`src/rtl/ex_pkg.sv`:
```
// Shared definitions for the execute-operand stage: ALU opcodes and operand selects.
package ex_pkg;

  localparam logic [3:0] ALU_ADD  = 4'b0000;
  localparam logic [3:0] ALU_SUB  = 4'b0001;
  localparam logic [3:0] ALU_SLL  = 4'b0010;
  localparam logic [3:0] ALU_SLT  = 4'b0011;
  localparam logic [3:0] ALU_SLTU = 4'b0100;
  localparam logic [3:0] ALU_XOR  = 4'b0101;
  localparam logic [3:0] ALU_SRL  = 4'b0110;
  localparam logic [3:0] ALU_SRA  = 4'b0111;
  localparam logic [3:0] ALU_OR   = 4'b1000;
  localparam logic [3:0] ALU_AND  = 4'b1001;
  localparam logic [3:0] ALU_LUI  = 4'b1111;

  typedef enum logic [1:0] {
    SEL_A_RS1  = 2'b00,
    SEL_A_PC   = 2'b01,
    SEL_A_ZERO = 2'b10
  } sel_a_e;

  typedef enum logic {
    SEL_B_RS2 = 1'b0,
    SEL_B_IMM = 1'b1
  } sel_b_e;

endpackage

```
`src/rtl/ex_operand_stage_fwd_select.sv`:
```
// Writeback-to-execute bypass for one source register; x0 is never bypassed.
module fwd_select
  import ex_pkg::*;
#(
  parameter int DataWidth    = 32,
  parameter int RegAddrWidth = 5
) (
  input  logic [RegAddrWidth-1:0] addr,
  input  logic [DataWidth-1:0]    rf_data,
  input  logic                    wb_valid,
  input  logic [RegAddrWidth-1:0] wb_rd_addr,
  input  logic [DataWidth-1:0]    wb_data,
  output logic [DataWidth-1:0]    data
);

  logic hit_s;

  assign hit_s = wb_valid && (wb_rd_addr != {RegAddrWidth{1'b0}}) && (wb_rd_addr == addr);

  // Select the writeback value when it targets this source register.
  always_comb begin
    data = rf_data;
    if (hit_s) begin
      data = wb_data;
    end else begin
      data = rf_data;
    end
  end

endmodule

```
`src/rtl/ex_operand_stage.sv`:
```
// ID/EX one-entry stage feeding the RV32I ALU, with writeback forwarding at capture and during hold.
module ex_operand_stage
  import ex_pkg::*;
#(
  parameter int DataWidth    = 32,
  parameter int RegAddrWidth = 5
) (
  input  logic                    clk,
  input  logic                    rst_n,
  input  logic                    flush_i,
  input  logic                    id_valid,
  output logic                    id_ready,
  input  logic [DataWidth-1:0]    id_pc,
  input  logic [DataWidth-1:0]    id_rs1_data,
  input  logic [DataWidth-1:0]    id_rs2_data,
  input  logic [DataWidth-1:0]    id_imm,
  input  logic [RegAddrWidth-1:0] id_rs1_addr,
  input  logic [RegAddrWidth-1:0] id_rs2_addr,
  input  logic [RegAddrWidth-1:0] id_rd_addr,
  input  logic                    id_reg_write,
  input  logic [3:0]              id_alu_control,
  input  logic [1:0]              id_sel_a,
  input  logic                    id_sel_b,
  input  logic                    wb_valid,
  input  logic [RegAddrWidth-1:0] wb_rd_addr,
  input  logic [DataWidth-1:0]    wb_data,
  output logic                    ex_valid,
  input  logic                    ex_ready,
  output logic [DataWidth-1:0]    operand_a,
  output logic [DataWidth-1:0]    operand_b,
  output logic [3:0]              alu_control,
  output logic [RegAddrWidth-1:0] ex_rd_addr,
  output logic                    ex_reg_write,
  output logic [DataWidth-1:0]    ex_pc
);

  logic                    valid_r;
  logic [DataWidth-1:0]    rs1_r;
  logic [DataWidth-1:0]    rs2_r;
  logic [DataWidth-1:0]    pc_r;
  logic [DataWidth-1:0]    imm_r;
  logic [RegAddrWidth-1:0] rs1_addr_r;
  logic [RegAddrWidth-1:0] rs2_addr_r;
  logic [RegAddrWidth-1:0] rd_r;
  logic                    reg_write_r;
  logic [3:0]              alu_r;
  logic [1:0]              sel_a_r;
  logic                    sel_b_r;

  logic                    id_ready_s;
  logic                    capture_s;
  logic                    hold_s;
  logic [DataWidth-1:0]    cap_rs1_s;
  logic [DataWidth-1:0]    cap_rs2_s;
  logic [DataWidth-1:0]    hold_rs1_s;
  logic [DataWidth-1:0]    hold_rs2_s;
  logic [DataWidth-1:0]    operand_a_s;
  logic [DataWidth-1:0]    operand_b_s;

  assign id_ready_s = !flush_i && (!valid_r || ex_ready);
  assign capture_s  = id_valid && id_ready_s;
  // A held instruction that is not leaving this cycle keeps snooping writeback.
  assign hold_s     = valid_r && !ex_ready;

  fwd_select #(.DataWidth(DataWidth), .RegAddrWidth(RegAddrWidth)) u_cap_rs1 (
    .addr(id_rs1_addr), .rf_data(id_rs1_data), .wb_valid(wb_valid),
    .wb_rd_addr(wb_rd_addr), .wb_data(wb_data), .data(cap_rs1_s)
  );

  fwd_select #(.DataWidth(DataWidth), .RegAddrWidth(RegAddrWidth)) u_cap_rs2 (
    .addr(id_rs2_addr), .rf_data(id_rs2_data), .wb_valid(wb_valid),
    .wb_rd_addr(wb_rd_addr), .wb_data(wb_data), .data(cap_rs2_s)
  );

  fwd_select #(.DataWidth(DataWidth), .RegAddrWidth(RegAddrWidth)) u_hold_rs1 (
    .addr(rs1_addr_r), .rf_data(rs1_r), .wb_valid(wb_valid),
    .wb_rd_addr(wb_rd_addr), .wb_data(wb_data), .data(hold_rs1_s)
  );

  fwd_select #(.DataWidth(DataWidth), .RegAddrWidth(RegAddrWidth)) u_hold_rs2 (
    .addr(rs2_addr_r), .rf_data(rs2_r), .wb_valid(wb_valid),
    .wb_rd_addr(wb_rd_addr), .wb_data(wb_data), .data(hold_rs2_s)
  );

  // EMPTY/FULL occupancy; flush wins over capture and hold.
  always_ff @(posedge clk or negedge rst_n) begin
    if (!rst_n) begin
      valid_r <= 1'b0;
    end else if (flush_i) begin
      valid_r <= 1'b0;
    end else if (capture_s) begin
      valid_r <= 1'b1;
    end else if (ex_ready) begin
      valid_r <= 1'b0;
    end else begin
      valid_r <= valid_r;
    end
  end

  // Payload capture with bypass, and refresh of held sources from writeback.
  always_ff @(posedge clk or negedge rst_n) begin
    if (!rst_n) begin
      rs1_r       <= {DataWidth{1'b0}};
      rs2_r       <= {DataWidth{1'b0}};
      pc_r        <= {DataWidth{1'b0}};
      imm_r       <= {DataWidth{1'b0}};
      rs1_addr_r  <= {RegAddrWidth{1'b0}};
      rs2_addr_r  <= {RegAddrWidth{1'b0}};
      rd_r        <= {RegAddrWidth{1'b0}};
      reg_write_r <= 1'b0;
      alu_r       <= ALU_ADD;
      sel_a_r     <= SEL_A_RS1;
      sel_b_r     <= SEL_B_RS2;
    end else if (capture_s) begin
      rs1_r       <= cap_rs1_s;
      rs2_r       <= cap_rs2_s;
      pc_r        <= id_pc;
      imm_r       <= id_imm;
      rs1_addr_r  <= id_rs1_addr;
      rs2_addr_r  <= id_rs2_addr;
      rd_r        <= id_rd_addr;
      reg_write_r <= id_reg_write;
      alu_r       <= id_alu_control;
      sel_a_r     <= id_sel_a;
      sel_b_r     <= id_sel_b;
    end else if (hold_s) begin
      rs1_r <= hold_rs1_s;
      rs2_r <= hold_rs2_s;
    end else begin
      rs1_r <= rs1_r;
      rs2_r <= rs2_r;
    end
  end

  // Operand muxes work off stored state so they are valid alongside ex_valid.
  always_comb begin
    operand_a_s = rs1_r;
    operand_b_s = rs2_r;
    case (sel_a_r)
      SEL_A_RS1:  operand_a_s = rs1_r;
      SEL_A_PC:   operand_a_s = pc_r;
      SEL_A_ZERO: operand_a_s = {DataWidth{1'b0}};
      default:    operand_a_s = rs1_r;
    endcase
    case (sel_b_r)
      SEL_B_RS2: operand_b_s = rs2_r;
      SEL_B_IMM: operand_b_s = imm_r;
      default:   operand_b_s = rs2_r;
    endcase
  end

  assign id_ready     = id_ready_s;
  assign ex_valid     = valid_r;
  assign operand_a    = operand_a_s;
  assign operand_b    = operand_b_s;
  assign alu_control  = alu_r;
  assign ex_rd_addr   = rd_r;
  assign ex_reg_write = reg_write_r && valid_r;
  assign ex_pc        = pc_r;

endmodule

```
`config.mk`:
```
export PLATFORM = ihp-sg13g2
export DESIGN_NAME = ex_operand_stage
export DESIGN_NICKNAME = d
export VERILOG_FILES = /design/src/rtl/ex_pkg.sv /design/src/rtl/ex_operand_stage_fwd_select.sv /design/src/rtl/ex_operand_stage.sv
export SDC_FILE = /design/constraint.sdc
export NUM_CORES = 1
export LEC_CHECK = 0
export BUFFER_PORTS_ARGS = -buffer_cell sg13g2_buf_2
export CORE_UTILIZATION = 55
export CTS_CLUSTER_SIZE = 5
export DETAILED_ROUTE_END_ITERATION = 16
export PLACE_DENSITY = 0.83
export SETUP_SLACK_MARGIN = 0.15
export SLEW_MARGIN = 30
export SYNTH_ARGS = -nofsm -noshare
export SYNTH_HDL_FRONTEND = slang
export SYNTH_SLANG_ARGS = --single-unit
```
`constraint.sdc`:
```
create_clock -name clk -period 1.5 [get_ports clk]
set_input_delay 0.3 -clock clk [delete_from_list [all_inputs] [get_ports clk]]
set_output_delay 0.3 -clock clk [all_outputs]
set_load 0.005 [all_outputs]
```
==> reports/qor_table.md <==
| Item | Reported |
|---|---|
| Result of the run | finished, violations left |
| Violations in the final reports | fanout limit |
| Global router's overall resource usage | 0.1350 |
| Final-report hold violation count | 0 |
| CP Data Arrival Time | 1190 ps |
| Kind of launch point of the worst setup path | flop |
| Antenna violations before repair | 0 |
| Synth Instances | 990 |
| Main synth FF type | dfrbpq_1 |
| Pin count of the biggest net entering global routing | 17 |
| Distinct cell type count of the synthesized netlist | 29 |
| Static leakage | 772.7 nW |
| List of cells traversed by the critical path | buf_8 > buf_8 > mux2_1 > a22oi_1 > inv_1 > buf_2 |
| Number of failing setup endpoints in the final timing report | 0 |
| Inserted Clock Buffers | 49 |
| Synthesis-to-finish area growth | 27.86% |
| Post-placement cell area | 0.02128 sq mm |
| Top fanout value on the critical path | 8 |
| Crit share post-route | 0.9935 |
| FILL cells | 1381 |
| Via count of the first global-routing pass | 9998 |
| Clock sink total | 152 |
| Die Outline Area | 0.04717 sq mm |
| Actual slew at the worst max-slew pin | 242.7 ps |
| Critical path's largest stage delay | 220 ps |
| Count of yosys warnings during synthesis | 1 |
| DR iter-0 viols | 837 |
| Count of unresolved DRC violations after routing | 0 |
| # nets final | 1672 |
| Part of the Yosys area used for sequential elements | 0.4079 |
| Tapcell Cnt | 0 |
| Count of vias placed by the detailed router | 10000 |
| Pwr Density | 604.6 mW/mm^2 |
| Routability-driven placement congestion ratio | 0.5874 |
| Cell with the most instances after synthesis | nand4_1 |
| WL/cell | 33.45 um |
| Master cell of the clock root buffer | buf_8 |
| Final Max Tran Viols | 0 |
| DPL Wire Length | 39030 um |
| Total power draw | 0.01411 W |
| Worst Setup Path Type | reg -> out |
| Number of buffers inserted by port buffering | 301 |
| Width of the die | 217.2 um |
| Hold buffer count at cts | 0 |
| Post-route worst hold slack | 81.66 ps |
| Slowest-stage cell, CP | dfrbpq_2 |
| Clock latency of the later-clocked register in the worst-skew pair | 380 ps |
| Starting density of the core | 0.5649 |
| Share of the synthesized area in the top cell type | 0.4079 |
| Number of iterations in the first detailed-routing pass | 5 |
| Clock tree from TritonCTS | done |
| First-pass GRT wire length | 73680 um |
| Htree depth | 5 |
| Cell area after layout | 0.02334 sq mm |
| Cell class contributing the biggest share of worst-path delay | buffers and inverters |
| Ports | 302 |
| Largest area contributor in the synthesized netlist | dfrbpq_1 |
| Unrepaired setup endpoints after global routing | yes |
| Clk_skew | 13.38 ps |
| Maximum frequency from static timing analysis | 0.6710 GHz |
| Area of the placeable core | 0.03232 sq mm |
| Hold/Removal Path Class | in -> reg |
| Share of cells above drive strength 1 | 0.3201 |
| Deepest clock path buffer count | 3 |
| Most numerous cell on the critical path | buf_8 |
| Nature of the critical path endpoint | primary output |
| Antenna Diode Count | 0 |
| Highest ir drop seen on vdd | 0.01009 V |
| Remaining Overflow, GRT | 0 |
| Post-Route WL | 49640 um |
| Synth Net Count | 1184 |
| Std cell rows | 47 |
| Clock transition at the registers of the reported paths | 30 ps |
| Average size of a mapped cell | 18.44 sq um |
| DIE HEIGHT | 217.2 um |
| Headroom to the max-slew limit | 0.9032 |
| Syn Std Cell Area | 0.01826 sq mm |
| Min Tclk post-route | 1490 ps |
| Number of buffers and inverters on the critical path | 4 |
| Number of maximum-capacitance constraint violations | 0 |
| Required time at the endpoint of the critical path | 1200 ps |
| Setup Total Neg Slack | 0 ps |
| Final ANT Viol Nets | 0 |
| Vias per inst | 6.741 |
| Number of max-fanout violations in the final report | 1 |
| Number of synthesized register bits | 152 |
| Synth cell count leaders | 192 x nand4_1, 152 x dfrbpq_1, 151 x mux2_1 |
| Ranking of synthesized cells by area | dfrbpq_1 41%, mux2_1 15%, nand4_1 11%, a21o_1 8.5%, buf_8 7.5% |
-- path summary, 6_finish.rpt --
path,startpoint,cells past startpoint,end,slack [ps]
max in group asynchronous,rst_n,3,imm_r[20]$_DFFE_PN0P_,830
min in group asynchronous,rst_n,1,imm_r[25]$_DFFE_PN0P_,190
worst max register to register,ex_valid$_DFFE_PN0P_,9,rs2_r[28]$_DFFE_PN0P_,200
worst max-delay path,sel_a_r[1]$_DFFE_PN0P_,6,operand_a[2],10
worst min register to register,imm_r[4]$_DFFE_PN0P_,1,imm_r[4]$_DFFE_PN0P_,310
worst min-delay path,flush_i,2,ex_valid$_DFFE_PN0P_,80
-- logic make-up after synthesis --
family / count (synthesis) / share of synthesized area
AO/OA/AOI/OAI: 229 / 0.1441
multiplexers: 151 / 0.1501
flip-flops: 152 / 0.4079
buffers and inverters: 163 / 0.1257
XOR/XNOR: 16 / 0.01272
AND/OR/NAND/NOR: 279 / 0.1594
-- layer usage --
metal / up-vias / global-route usage / wire [um]
Metal5: - / 0 / 9
Metal4: 3 / 0.007814 / 3099
Metal3: 477 / 0.2117 / 21720
Metal2: 4646 / 0.3347 / 24810
Metal1: 4877 / - / -
-- worst reg2reg max path, stage delays in order, from the launching register on --
cell,delay (ps)
dfrbpq_2,210
nand3b_1,150
buf_1,120
nor4_2,100
buf_4,140
buf_1,80
buf_1,80
buf_8,90
a21o_1,110
nand4_1,90
-- final cells by class --
type	instances	area [sq um]	share of cell area
Clock buffer	49	1504	0.06444
Clock inverter	8	43.55	0.001866
Inverter	34	185.1	0.007928
Multi-Input combinational cell	675	8540	0.3659
Sequential cell	152	7455	0.3194
Timing Repair Buffer	566	5614	0.2405
-- what timing repair did --
item / in CTS / in global routing
setup endpoints to repair: 64 / 85
pin swaps: 9 / 9
setup buffers: 10 / 8
resized for setup: 31 / 21
-- cells in the final DEF, fill, tap and decap left out, types with 42 or more instances in the layout --
| cell type | instances |
|---|---|
| buf_2 | 354 |
| nand4_1 | 192 |
| buf_1 | 161 |
| mux2_1 | 151 |
| dfrbpq_1 | 147 |
| a21o_1 | 122 |
| buf_8 | 67 |
| o21ai_1 | 64 |
| nand3_1 | 64 |
| inv_1 | 42 |
-- flip-flops by register name, summed over array words and instances (netlist names) --
register / count
ex_pc: 32
ex_valid: 1
sel_a_r: 2
rs1_addr_r: 5
rs1_r: 32
alu_control: 4
ex_rd_addr: 5
rs2_addr_r: 5
reg_write_r: 1
rs2_r: 32
sel_b_r: 1
imm_r: 32
-- stage by stage --
stage	setup WS, ps	cells	util
after CTS	15.61	1476	0.7137
after detailed placement	-153.6	1409	0.6585
after global routing	-75.07	1484	0.7222
after floorplan	285.6	990	-
after global placement	4.996	1407	0.6581
final	9.688	1484	0.7222
-- power by group --
| group | total [W] | internal, W | switching [W] |
|---|---|---|---|
| Clock | 0.00463 | 0.00318 | 0.00145 |
| Combinational | 0.00289 | 0.00161 | 0.00128 |
| Sequential | 0.00659 | 0.00626 | 0.000326 |
Power figures use the tool's default switching activity.
